## src/rtl/enoc_switch_allocator.sv

```systemverilog
// Per-router switch allocator: one round-robin arbiter per output port with
// wormhole locking; grants are combinational from the registered lock/pointer state.
module enoc_switch_allocator #(
  parameter int N_PORTS = 5
) (
  input  logic                              clk,
  input  logic                              reset,
  input  logic [0:N_PORTS-1][0:N_PORTS-1]   i_output_req,
  input  logic [0:N_PORTS-1]                i_val,
  input  logic [0:N_PORTS-1]                i_tail,
  input  logic [0:N_PORTS-1]                i_en,
  output logic [0:N_PORTS-1][0:N_PORTS-1]   o_output_grant,
  output logic [0:N_PORTS-1]                o_input_grant
);

  localparam int unsigned W = (N_PORTS > 1) ? $clog2(N_PORTS) : 1;

  typedef enum logic {
    IDLE,
    LOCKED
  } state_e;

  state_e       state_q [N_PORTS];
  state_e       state_d [N_PORTS];
  logic [W-1:0] ptr_q   [N_PORTS];
  logic [W-1:0] ptr_d   [N_PORTS];
  logic [W-1:0] owner_q [N_PORTS];
  logic [W-1:0] owner_d [N_PORTS];

  logic [0:N_PORTS-1][0:N_PORTS-1] cand;
  logic [0:N_PORTS-1][0:N_PORTS-1] grant;
  logic                            found;
  int unsigned                     idx;
  int unsigned                     win;

  // cand is indexed [output][input]: the transpose of the request matrix, gated by valid
  always_comb begin
    cand = '0;
    for (int unsigned o = 0; o < N_PORTS; o++) begin
      for (int unsigned i = 0; i < N_PORTS; i++) begin
        cand[o][i] = i_val[i] & i_output_req[i][o];
      end
    end
  end

  always_comb begin
    grant = '0;
    found = 1'b0;
    idx   = 0;
    win   = 0;
    for (int unsigned o = 0; o < N_PORTS; o++) begin
      state_d[o] = state_q[o];
      ptr_d[o]   = ptr_q[o];
      owner_d[o] = owner_q[o];
      if (!reset && i_en[o]) begin
        if (state_q[o] == LOCKED) begin
          if (cand[o][owner_q[o]]) begin
            grant[o][owner_q[o]] = 1'b1;
            if (i_tail[owner_q[o]]) begin
              state_d[o] = IDLE;
            end
          end
        end else begin
          found = 1'b0;
          win   = 0;
          // Search ptr, ptr+1, ... with an explicit wrap so N_PORTS need not be a power of two
          for (int unsigned k = 0; k < N_PORTS; k++) begin
            idx = int'(ptr_q[o]) + k;
            if (idx >= N_PORTS) begin
              idx = idx - N_PORTS;
            end
            if (!found && cand[o][W'(idx)]) begin
              found = 1'b1;
              win   = idx;
            end
          end
          if (found) begin
            grant[o][W'(win)] = 1'b1;
            ptr_d[o] = (win == N_PORTS - 1) ? '0 : W'(win + 1);
            if (!i_tail[W'(win)]) begin
              state_d[o] = LOCKED;
              owner_d[o] = W'(win);
            end
          end
        end
      end
    end
  end

  always_ff @(posedge clk) begin
    for (int unsigned o = 0; o < N_PORTS; o++) begin
      if (reset) begin
        state_q[o] <= IDLE;
        ptr_q[o]   <= '0;
        owner_q[o] <= '0;
      end else begin
        state_q[o] <= state_d[o];
        ptr_q[o]   <= ptr_d[o];
        owner_q[o] <= owner_d[o];
      end
    end
  end

  always_comb begin
    o_input_grant = '0;
    for (int unsigned o = 0; o < N_PORTS; o++) begin
      for (int unsigned i = 0; i < N_PORTS; i++) begin
        o_input_grant[i] = o_input_grant[i] | grant[o][i];
      end
    end
  end

  assign o_output_grant = grant;

endmodule

```

## config.mk

```make
export PLATFORM = asap7
export DESIGN_NAME = enoc_switch_allocator
export DESIGN_NICKNAME = d
export VERILOG_FILES = /design/src/rtl/enoc_switch_allocator.sv
export SDC_FILE = /design/constraint.sdc
export NUM_CORES = 1
export LEC_CHECK = 0
export BUFFER_PORTS_ARGS = -buffer_cell BUFx4_ASAP7_75t_R
export CORE_UTILIZATION = 50
export CORNER = BC
export DETAILED_ROUTE_END_ITERATION = 16
export PLACE_DENSITY = 0.8
export REMOVE_ABC_BUFFERS = 1
export SLEW_MARGIN = 30
export SYNTH_ARGS = -nofsm -noshare
export SYNTH_HDL_FRONTEND = slang
export SYNTH_SLANG_ARGS = --single-unit
```

## constraint.sdc

```tcl
# times in ps, capacitances in fF
create_clock -name clk -period 540 [get_ports clk]
set_clock_uncertainty 10 [all_clocks]
set_input_delay 81 -clock clk [delete_from_list [all_inputs] [get_ports clk]]
set_output_delay 81 -clock clk [all_outputs]
set_load 1 [all_outputs]
```

=== Word level (Yosys, flattened, before mapping) ===
Memory sizes are Yosys's and may differ from the RTL's.
Cells that the tools add are included.

* Memories kept: 3
* Flip-flop bits (word level): 0
* Bits in writable memories: 35
* Latch bits: 0
* ROM bits: 0
* Word-level logic and storage cells: 712

{| class="wikitable"
|+ Memory list
! memory !! depth !! bits a word !! rd ports !! clocked after Yosys merged registers in !! wr ports !! RTL line !! RTL
|-
| owner_q || 5 || 3 || 5 || 0 || 5 || 27 || <nowiki>logic [W-1:0] owner_q [N_PORTS];</nowiki>
|-
| ptr_q || 5 || 3 || 5 || 0 || 5 || 25 || <nowiki>logic [W-1:0] ptr_q [N_PORTS];</nowiki>
|-
| state_q || 5 || 1 || 5 || 0 || 5 || 23 || <nowiki>state_e state_q [N_PORTS];</nowiki>
|}

* Div/mod/pow operators: 0
* $lt $le $gt $ge: 70
* Bitwise gates (word level): 95
* Reduce and logical (&&, ||, !) cells: 56
* Multiply operators: 0
* Equal/unequal tests: 5
* Shift operators: 0
* Add/subtract/negate cells: 50
* Muxes and demuxes: 433

{| class="wikitable"
|+ Operators with widths
! operator !! number
|-
| $mux W32 || 110
|-
| $mux W1 || 203
|-
| $eq A32 B3 Y1 const B || 5
|-
| $mux W3 || 50
|-
| $ge A4 B4 Y1 const B || 35
|-
| $not A3 Y4 || 35
|-
| $bmux W1 S3 || 40
|-
| $mux W5 || 20
|-
| $sub A4 B3 Y5 const B || 20
|-
| $ge A4 B3 Y1 const B || 20
|-
| $add A3 B2 Y4 const B || 10
|-
| $lt A4 B1 Y1 const B || 10
|-
| $logic_and A1 B1 Y1 || 35
|-
| $or A1 B1 Y1 || 35
|-
| $demux W1 S3 || 10
|-
| $and A1 B1 Y1 || 25
|-
| $logic_not A1 Y1 || 21
|-
| $add A3 B1 Y4 const B || 5
|-
| $add A3 B3 Y4 const B || 5
|-
| $sub A3 B3 Y4 const B || 5
|-
| $add A3 B1 Y3 const B || 5
|-
| $ge A3 B3 Y1 const B || 5
|}

=== Longest topological paths before layout ===
Gate-level depths: netlist (run 1).

* Depth in word-level cells: 43
* Depth in mapped cells: 16

=== Worst setup path before layout (run 1) ===
No wires, ideal clock.

* Path kind: input to output
* From: in i_val[2] in the netlist's numbering
* To: out o_input_grant[0] in the netlist's numbering
* Slack: 96.3 ps
* Buffers on the path: 3
* Data arrival time: 352.7 ps
* Required time: 449.0 ps
* Cell stages on the path: 14
* Cells stage by stage: BUFx6f AND2x2 AO21x1 OA211x2 AO21x2 AO211x2 OR5x1 AND3x2 BUFx6f AND4x1 AO32x1 BUFx6f OR2x2 OR4x1

{| class="wikitable"
|+ RTL lines
! element !! RTL line !! RTL
|-
| from (decl) || 9 || <nowiki>input logic [0:N_PORTS-1] i_val,</nowiki>
|-
| to (decl) || 13 || <nowiki>output logic [0:N_PORTS-1] o_input_grant</nowiki>
|}

==> results.md, run 1 <==
- Max-slew headroom: 63.5%
- Row count: 54
- GPL Wtd Cong: 0.678
- Vias: 10,300
- Die width: 16.7 um
- Crit path time final: 532 ps
- CORE AREA: 214 um^2
- Pwr dens: 18,200 nW/um^2
- Number of port buffers: 71
- Ys async rst share: 0%
- H-Tree Depth: 2
- Antenna viol nets, final: 0
- Max Slew Vio Count: 0
- Post-synthesis compound-gate area fraction: 39.1%
- CTS Buf Count: 5
- Setup TNS: 0 ps
- CP max FO: 14
- Initial Util: 50.8%
- Clock Path Buffers: 2
- Ys flop type: DFFHQNx1
- RSZ-0062 raised after global routing: false
- Post-synthesis xor/xnor area fraction: 2.36%
- Total of max-cap violations: 0
- Wirelength per Cell: 2.51 um
- Final net count: 1,080
- CTS root buffer: BUFx4
- CTS tree: done
- R2R Path End: owner_q[1][1]
- Reg2Reg Depth: 11
- Cts hold-fix bufs: 0
- Avg Cell Area, Syn: 0.108 um^2
- CP endpoint kind: output pin
- Clk Latency, worst-skew pair: 45 ps
- Post-Syn Area: 109 um^2
- WHS Path Cells: 2
- Final setup margin: 7.82 ps
- Die area: 280 um^2
- Remaining Overflow, GRT: 0
- Setup crit start kind: flip-flop
- First-pass GRT wire length: 4.40 mm
- Kind of critical path: flip-flop to output pin
- CTS sink count: 35
- Status: finished, final reports clean
- Final period util: 98.6%
- Worst R2R Setup Slack: 131 ps
- Largest family of logic cells by synthesized area: simple AND/OR/NAND/NOR gates
- DR iter-0 viols: 355
- Fmax: 1880 MHz
- DRT Wirelength: 2.87 mm
- First-pass DRT Iterations: 4
- Remaining DRCs: 0
- Hold Path Class: flip-flop to flip-flop
- # IOs: 72
- Required time worst endpoint: 449 ps
- Peak supply drop: 5.60 mV
- Part of the Yosys area used for sequential elements: 9.39%
- Final Hold Vio Count: 0
- Netlist cell types: 50
- Start of the worst register-to-register path: ptr_q[1][0]
- Pre-CTS WS: 45.6 ps
- GRT Total Usage: 11.8%
- Area Overhead vs Synth: 6.94%
- Setup violators final: 0
- Lkg Pwr: 80.9 nW
- Worst min-delay path startpoint: owner_q[2][2]
- Synth Register Bits: 35
- Yosys Warn Count: 1
- Hold EP: owner_q[2][2]
- Post-DP HPWL: 2.23 mm
- Via density: 8.97
- Vias in the first global route: 8,763
- Largest net degree at the start of global routing: 26
- Die Y: 16.7 um
- Post_cts resized: 0
- Post-CTS setup buffer count: 0
- Adder-cell share of the synthesized area: 0.483%
- Share of cells above drive strength 1: 35.1%
- Arr. time, crit path: 441 ps
- Inserted Diodes: 0
- Clock-pin slew on the worst setup and hold paths: 19 ps
- Post-synthesis simple-gate area fraction: 40.2%
- Post-Syn Instances: 1,007
- Worst-margin pin slew: 117 ps
-- sequential cells by signal, indices dropped and copies added (netlist names) --
register	cells
owner_q	15
ptr_q	15
state_q	5
-- layout make-up --
type | instances | area (um^2)
Tap cell | 108 | 3.15
Fill cell | 1150 | 97.9
Sequential cell | 35 | 10.2
Clock buffer | 7 | 1.39
Multi-Input combinational cell | 839 | 89.3
Clock inverter | 1 | 0.117
Timing Repair Buffer | 91 | 9.05
Inverter | 66 | 3.03
-- per-stage QoR --
step | area [um^2] | std cells | power, mW | hold slack (ps) | utilization, %
4_1_cts | 116 | 1147 | 2.09 | 42.1 | 54.3
6_report | 116 | 1147 | 2.12 | 42.1 | 54.3
3_3_place_gp | 115 | 1139 | 1.96 | 42.0 | 53.6
2_1_floorplan | 102 | 940 | 1.71 | 38.6 | -
5_1_grt | 116 | 1147 | 2.18 | 44.9 | 54.3
3_5_place_dp | 115 | 1139 | 1.98 | 42.0 | 53.6
-- placed cells by master (no fill, tap or decap), types with 7 or more instances in the layout --
cell type  Yosys  final
XNOR2x2       13     13
AOI22x1        7      7
AND3x1        97     97
AO221x1       20     20
AND2x2       105    105
NAND2x1       70     70
OA211x2       31     31
AOI211x1      18     18
AOI221x1       9      9
BUFx3         15     19
NOR2x1        36     36
AO21x1       112    112
AOI21x1       33     33
AO32x1        29     29
OA21x2        36     36
NAND3x1        9      9
OR5x1          8      8
OR3x1         56     56
AO211x2       11     11
DFFHQNx1      35     34
BUFx4          0     76
AND4x1        27     27
INVx1         60     59
OR2x2         21     21
OAI21x1       13     13
OR4x1         17     17
-- cells by family after synthesis --
kind of cell / after synthesis
buffers and inverters: 133
AO/OA/AOI/OAI: 350
AND/OR/NAND/NOR: 469
XOR/XNOR: 16
adder cells (fa/ha/maj): 4
flip-flops: 35
-- synthesized netlist by cell type, drive strengths merged (21+ instances only) --
library cell,number,share of area [%]
AO21,114,9.2
AND2,107,8.7
AND3,99,8.0
NAND2,75,6.3
BUF,67,5.7
INV,66,2.8
OR3,57,4.6
NOR2,37,3.0
OA21,36,3.4
DFFHQN,35,9.4
AOI21,33,3.5
OA211,31,3.3
AO32,29,3.1
AND4,27,2.5
OR2,21,1.7
-- routing by layer --
metal | global-route usage [%] | wire length, um | up-vias
M1 | - | - | 3832
M2 | 29.0 | 1010 | 5407
M3 | 23.5 | 1360 | 946
M4 | 2.84 | 426 | 101
M5 | 1.84 | 66 | 8
M6 | 0 | 12 | 0
M7 | 0 | 0 | -
-- worst max path at each step --
stage	startpoint	endpoint	slack, ps	cells after the start
finish	ptr_q[1][0]	o_input_grant[1]	8	12
detailed placement	i_val[2]	o_input_grant[2]	46	12
global route	ptr_q[1][0]	o_input_grant[1]	0.5	12
floorplan	ptr_q[4][0]	o_input_grant[0]	61	11
global placement	i_val[2]	o_input_grant[2]	47	12
CTS	ptr_q[4][0]	o_input_grant[0]	2	12
-- where the power goes --
part / switching [mW] / internal [mW]
registers: 0.0692 / 0.160
logic: 0.927 / 0.844
clock network: 0.0425 / 0.0730
total: 1.04 / 1.08
-- worst max-delay path, cell delays in order, from the launching register on --
cell and delay (ps):
DFFHQNx1 85, INVx5 21, NAND2x1 22, AO32x1 24, AO221x1 39, AO211x2 31
OR5x1 18, AND3x2 30, NAND2x1 18, AO33x2 33, AND2x2 16, OR5x1 33
BUFx4 21
(Power assumes the default switching activity.)
==> run 2: changes to the inputs <==
--- a/config.mk
+++ b/config.mk
@@ -5,11 +5,12 @@
 export SDC_FILE = /design/constraint.sdc
 export NUM_CORES = 1
 export LEC_CHECK = 0
+export ABC_AREA = 1
 export BUFFER_PORTS_ARGS = -buffer_cell BUFx4_ASAP7_75t_R
 export CORE_UTILIZATION = 50
 export CORNER = BC
 export DETAILED_ROUTE_END_ITERATION = 16
-export PLACE_DENSITY = 0.8
+export PLACE_DENSITY = 0.79
 export REMOVE_ABC_BUFFERS = 1
 export SLEW_MARGIN = 30
 export SYNTH_ARGS = -nofsm -noshare
==> run 2 against run 1 <==
Effect of this change:
- worst setup slack better by 8.7 ps
- combinational power is 36% higher
- critical path depth is 6 higher
- non-clock buffer count is 19 lower
- final area is 6.7% higher
- wire length is 6.4% lower
- clock power is 36% lower
- cell count is 14% higher
- via count is 5.5% lower
==> results.md, run 2 <==
- Status: finished, final reports clean
- Remaining Overflow, GRT: 0 (unchanged)
- Final period util: 96.9% (-1.6 points)
- Final Hold Vio Count: 0 (unchanged)
- Inserted Diodes: 0 (unchanged)
- Post-synthesis compound-gate area fraction: 33.3% (-5.8 points)
- Share of cells above drive strength 1: 23.1% (-12 points)
- Final net count: 1,241 (+15%)
- Die Y: 17.1 um (+2.4%)
- Start of the worst register-to-register path: ptr_q[2][0]
- Clk Latency, worst-skew pair: 43 ps (-2 ps)
- CTS Buf Count: 5 (unchanged)
- Vias in the first global route: 8,845 (+0.94%)
- Arr. time, crit path: 433 ps (-9 ps)
- Hold Path Class: flip-flop to flip-flop
- Commonest non-fill, non-tap cell in the layout: INVx1
- Power, Total: 2.72 mW (+28%)
- Die area: 294 um^2 (+4.8%)
- CTS tree: done
- Ys flop type: DFFHQNx1
- # IOs: 72 (unchanged)
- Die width: 17.1 um (+2.4%)
- Clock-pin slew on the worst setup and hold paths: 16 ps (-3 ps)
- Wirelength per Cell: 2.06 um (-18%)
- Worst-margin pin slew: 72.5 ps (-44.3 ps)
- Top cell type's share of synthesized area: 11.5% (+2.1 points)
- CTS sink count: 35 (unchanged)
- Clock Path Buffers: 2 (unchanged)
- CTS root buffer: BUFx4
- Fill cells: 1,246 (+8.3%)
- Kind of critical path: flip-flop to output pin
- Total of max-cap violations: 0 (unchanged)
- Area Overhead vs Synth: 8.22%
- Worst R2R Setup Slack: 152 ps (+20 ps)
- Post-Syn Area: 115 um^2 (+5.4%)
- Lkg Pwr: 81.1 nW (+0.29%)
- CP max FO: 10 (-4)
- Required time worst endpoint: 449 ps (about the same)
- Number of port buffers: 71 (unchanged)
- Synth top cells by count: 186 x INVx1, 150 x NAND2x1, 148 x NOR2x1
- GPL Wtd Cong: 0.603 (-11%)
- Setup violators final: 0 (unchanged)
- R2R Path End: owner_q[2][1]
- Final setup margin: 16.5 ps (+8.66 ps)
- Ys async rst share: 0% (unchanged)
- Fmax: 1910 MHz (+1.7%)
- Row count: 55 (+1.9%)
- Antenna viol nets, final: 0 (unchanged)
- Worst min-delay path startpoint: owner_q[1][2]
- Cts hold-fix bufs: 0 (unchanged)
- H-Tree Depth: 2 (unchanged)
- Max-slew headroom: 77.3% (+14 points)
- First-pass GRT wire length: 4.28 mm (-2.8%)
- Largest family of logic cells by synthesized area: simple AND/OR/NAND/NOR gates
- Max Slew Vio Count: 0 (unchanged)
- Setup TNS: 0 ps (unchanged)
- Largest net degree at the start of global routing: 24 (-7.7%)
- Post-Syn Instances: 1,143 (+14%)
- CP endpoint kind: output pin
- Setup crit start kind: flip-flop
- First-pass DRT Iterations: 4 (unchanged)
- Pre-CTS WS: 42.9 ps (-2.63 ps)
- DR iter-0 viols: 100 (-72%)
- Top Registers: owner_q: 15 flops, ptr_q: 15 flops, state_q: 5 flops
- CORE AREA: 224 um^2 (+4.5%)
- Part of the Yosys area used for sequential elements: 8.91% (-0.48 points)
- Post-CTS setup buffer count: 0 (unchanged)
- Yosys Warn Count: 1 (unchanged)
- WHS Path Cells: 1 (-1)
- Reg2Reg Depth: 18 (+7)
- RSZ-0062 raised after global routing: false
- Remaining DRCs: 0 (unchanged)
- Via density: 7.43 (-17%)
- Synth Register Bits: 35 (unchanged)
- Post-synthesis simple-gate area fraction: 46.8% (+6.6 points)
- GRT Total Usage: 10.9% (-0.89 points)
- Top-count cell post-synth: INVx1
- Synth area leader: NAND2x1
- Pwr dens: 21,900 nW/um^2 (+20%)
- Vias: 9,723 (-5.5%)
- Post-DP HPWL: 2.29 mm (+2.9%)
- Peak supply drop: 5.82 mV (+4.0%)
- Crit path time final: 524 ps (-8.66 ps)
- Commonest cells after routing, fill and taps aside: 186 x INVx1, 149 x NAND2x1, 148 x NOR2x1
- Hold EP: owner_q[1][2]
- Avg Cell Area, Syn: 0.100 um^2 (-7.1%)
- Post-synthesis xor/xnor area fraction: 0.840% (-1.5 points)
- DRT Wirelength: 2.69 mm (-6.4%)
- Initial Util: 51.2% (+0.46 points)
- Adder-cell share of the synthesized area: 0% (-0.48 points)
- Ranking of synthesized cells by area: NAND2x1 11%, NOR2x1 11%, AOI21x1 11%
- Netlist cell types: 37 (-26%)
-- run 2: cell count changes after synthesis, moves of 24 or more --
cell	delta
INVx1	+126
NOR2x1	+112
OAI21x1	+84
NAND2x1	+80
AOI21x1	+71
AO21x1	-61
AND3x1	-55
OR3x1	-51
AND2x2	-42
NAND3x1	+37
OA211x2	-28
OA21x2	+27
BUFx2	-26
AND4x1	-24
-- run 2: per-stage QoR --
stage | area [um^2] | instances | hold WS [ps] | util [%]
6_report | 124 | 1309 | 31.1 | 55.4
5_1_grt | 124 | 1309 | 32.4 | 55.4
4_1_cts | 124 | 1309 | 30.8 | 55.4
3_5_place_dp | 123 | 1302 | 30.6 | 55.0
3_3_place_gp | 123 | 1302 | 30.5 | 55.0
2_1_floorplan | 113 | 1120 | 26.8 | -
-- run 2: cell families (layout without fill, tap and decap cells) --
group / count (synthesis) / after routing
xor+xnor: 6 / 6
flops: 35 / 35
simple gates: 529 / 529
buf+inv: 231 / 287
compound gates: 342 / 342
-- run 2: critical path, cell delays in order, from the launching register on --
cell and delay [ps]:
DFFHQNx1 66, INVx1 27, NOR2x1 20, INVx1 19, NAND2x1 14, OAI21x1 10
AOI21x1 9, OAI21x1 23, INVx1 19, NAND3x1 24, NOR2x1 13, NOR2x1 21
NAND2x2 17, INVx2 13, NAND2x1 11, OR2x2 20, AO21x1 21, NAND3x1 17
BUFx4 21
-- run 2: metal layers --
| layer | vias to the layer above | track usage, % | wire length (um) |
|---|---|---|---|
| M4 | 78 | 2.07 | 329 |
| M3 | 692 | 22.8 | 1340 |
| M5 | 0 | 1.98 | 66 |
| M2 | 5109 | 25.8 | 954 |
| M1 | 3844 | - | - |
| M6 | 0 | 0 | 0 |
| M7 | - | 0 | 0 |
-- run 2: cell type report --
type,instances,area [um^2],share of cell area (%)
flip-flops and latches,35,10.2,8.24
clock buffers,7,0.860,0.694
well taps,110,3.21,2.59
multi-input cells,877,92.8,74.9
repair buffers,72,7.33,5.91
inverters,208,9.54,7.69
-- run 2: how the worst max path moves through the flow --
stage                start                to  slack (ps)
5_1_grt        ptr_q[3][2]  o_input_grant[0]           2
4_1_cts        ptr_q[2][0]  o_input_grant[0]          15
3_5_place_dp      i_val[3]  o_input_grant[3]          43
3_3_place_gp      i_val[3]  o_input_grant[3]          52
6_report       ptr_q[3][2]  o_input_grant[0]          16
2_1_floorplan     i_val[3]  o_input_grant[3]         108
-- run 2: what timing repair did --
| item | 4_1_cts | 5_1_grt |
|---|---|---|
| gates resized for setup | 0 | 2 |
| hold endpoints to repair | 0 | 0 |
| endpoints found under the setup margin | 0 | 4 |
-- run 2: power by group --
| group | leakage, nW | internal, mW | switching [mW] |
|---|---|---|---|
| logic | 74.7 | 0.853 | 1.54 |
| registers | 5.76 | 0.170 | 0.0782 |
| clock network | 0.696 | 0.0391 | 0.0349 |
==> run 3: changes to the inputs <==
==> constraint.sdc (replaced) <==
# times in ps, capacitances in fF
create_clock -name clk -period 510 [get_ports clk]
set_clock_uncertainty 10 [all_clocks]
set_input_delay 76.5 -clock clk [delete_from_list [all_inputs] [get_ports clk]]
set_output_delay 76.5 -clock clk [all_outputs]
set_load 1 [all_outputs]
==> run 3 against run 2 <==
Effect of this change:
- worst setup slack lost 4.0 ps
- sequential share of layout area shrank 0.17 points
- cell count up 3.3%
==> results.md, run 3 (same netlist as run 2, synthesis figures left out) <==
- Peak supply drop: 6.36 mV (+9.2%)
- Final setup margin: 12.5 ps (-3.96 ps)
- Remaining DRCs: 0 (unchanged)
- CP endpoint kind: output pin
- Die area: 294 um^2 (unchanged)
- Die width: 17.1 um (unchanged)
- Total of max-cap violations: 0 (unchanged)
- Setup violators final: 0 (unchanged)
- Post-route cell area: 129 um^2 (+3.8%)
- Area Overhead vs Synth: 12.4%
- NetSw: 1.80 mW (+8.5%)
- CTS Buf Count: 5 (unchanged)
- CP max FO: 7 (-3)
- Final core utilization: 57.6% (+2.1 points)
- Most Used Layer, Global Route: M2
- Remaining Overflow, GRT: 0 (unchanged)
- Pre-CTS WS: 21.4 ps (-21.6 ps)
- Setup crit start kind: flip-flop
- DRT Wirelength: 2.80 mm (+3.9%)
- Vias in the first global route: 8,901 (+0.63%)
- Final Hold Vio Count: 0 (unchanged)
- # IOs: 72 (unchanged)
- First-pass GRT wire length: 4.35 mm (+1.8%)
- Final net count: 1,283 (+3.4%)
- Reg2Reg Depth: 19 (+1)
- Row count: 55 (unchanged)
- Power, Total: 3.02 mW (+11%)
- Clock Path Buffers: 2 (unchanged)
- CTS tree: done
- H-Tree Depth: 2 (unchanged)
- Comb pwr share: 88.9% (+0.7 points)
- First-pass DRT Iterations: 4 (unchanged)
- Clock-pin slew on the worst setup and hold paths: 16 ps (about the same)
- Number of port buffers: 71 (unchanged)
- Hold Path Class: flip-flop to flip-flop
- DR iter-0 viols: 113 (+13%)
- M2 Usage GRT: 25.9% (+0.093 points)
- Inst Count DP: 1,303 (+0.077%)
- Crit path time final: 497 ps
- Setup TNS: 0 ps (unchanged)
- Clock power frac: 2.6% (about the same)
- Fill cells: 1,174 (-5.8%)
- M3 Usage GRT: 23.1% (+0.38 points)
- Cts hold-fix bufs: 0 (unchanged)
- Largest net degree at the start of global routing: 24 (unchanged)
- Kind of critical path: flip-flop to output pin
- CTS sink count: 35 (unchanged)
- Switching fraction of total power: 59.5% (-1.5 points)
- Post-place instance area: 123 um^2 (about the same)
- Lkg Pwr: 86.8 nW (+7.0%)
- Wirelength per Cell: 2.07 um (+0.60%)
- Antenna viol nets, final: 0 (unchanged)
- Commonest cells after routing, fill and taps aside: 185 x INVx1, 146 x NOR2x1, 144 x NAND2x1
- Via density: 7.39 (-0.49%)
- CORE AREA: 224 um^2 (unchanged)
- Inserted Diodes: 0 (unchanged)
- Arr. time, crit path: 411 ps (-22 ps)
- Fmax: 2010 MHz
- Register share of total power: 8.5% (-0.6 points)
- Top Registers: owner_q: 15 flops, ptr_q: 15 flops, state_q: 5 flops
- Status: finished, final reports clean
- Vias: 9,993 (+2.8%)
- GRT Total Usage: 11.1% (+0.18 points)
- Share of cells above drive strength 1: 27.4% (+4.3 points)
- Max Slew Vio Count: 0 (unchanged)
- Pwr dens: 23,500 nW/um^2 (+7.1%)
- Worst hold slack: 31.7 ps (+0.620 ps)
- Int Pwr: 1.22 mW (+15%)
- Required time worst endpoint: 424 ps (-26 ps)
- Post-DP HPWL: 2.30 mm (+0.45%)
- GPL Wtd Cong: 0.611 (+1.4%)
- WHS Path Cells: 1 (unchanged)
- Max-slew headroom: 76.3% (-1.1 points)
- Initial Util: 51.2% (unchanged)
- Post-route insts no fill: 1,352 (+3.3%)
- CTS root buffer: BUFx4
- Worst-margin pin slew: 76.0 ps (+3.43 ps)
- Clk Latency, worst-skew pair: 43 ps (about the same)
- Final period util: 97.5%
- Die Y: 17.1 um (unchanged)
- M4 Usage GRT: 2.27% (+0.20 points)
- Commonest non-fill, non-tap cell in the layout: INVx1
run 3: cell count changes in the layout (fill, tap and decap cells not counted), sizes merged:
cell	delta
BUF	+41
NAND2	+2
run 3: timing repair:
item	in CTS	in global routing
gates resized for setup	3	22
pin swaps	0	10
setup endpoints to repair	5	6
hold endpoints to repair	0	0
setup buffers	0	39
gates cloned	0	2
run 3: power by group through the flow:
stage,clock (mW),sequential [mW],combinational (mW)
global placement,0,0.261,2.51
finish,0.0787,0.257,2.69
CTS,0.0784,0.258,2.53
floorplan,0,0.256,2.21
global route,0.0818,0.261,2.79
detailed placement,0,0.262,2.53
run 3: final timing paths:
check,startpoint,end,slack (ps)
worst max-delay path,ptr_q[1][2],o_input_grant[3],13
worst min register to register,owner_q[1][2],owner_q[1][2],32
worst max register to register,ptr_q[3][2],owner_q[3][1],130
worst min-delay path,owner_q[1][2],owner_q[1][2],32
run 3: area by class of cell:
type | instances | area [um^2] | area share [%]
inverter | 208 | 9.55 | 7.42
multi-input combinational | 879 | 93.6 | 72.7
timing repair buffer | 112 | 11.1 | 8.64
sequential | 35 | 10.4 | 8.07
tap | 110 | 3.21 | 2.49
clock buffer | 8 | 0.889 | 0.691
run 3: worst max-delay path, stage by stage, from the launching register on:
cell	delay, ps
DFFHQNx2	55
INVx1	20
NAND2x1	17
AND2x2	23
INVx1	10
AOI21x1	10
OAI21x1	19
AOI21x1	19
NAND2x1	22
NOR2x2	16
NAND2x2	19
NOR2x2	15
NOR2x2	17
INVx1	14
NAND2x1	15
OA21x2	23
OAI21x1	9
NOR2x1	12
NAND2x1	8
BUFx4	19
run 3: metal layers:
metal  vias to the layer above  wire (um)
M1                        3932          -
M2                        5297        982
M3                         675       1400
M4                          89        328
M5                           0         80
M6                           0          0
M7                           -          0
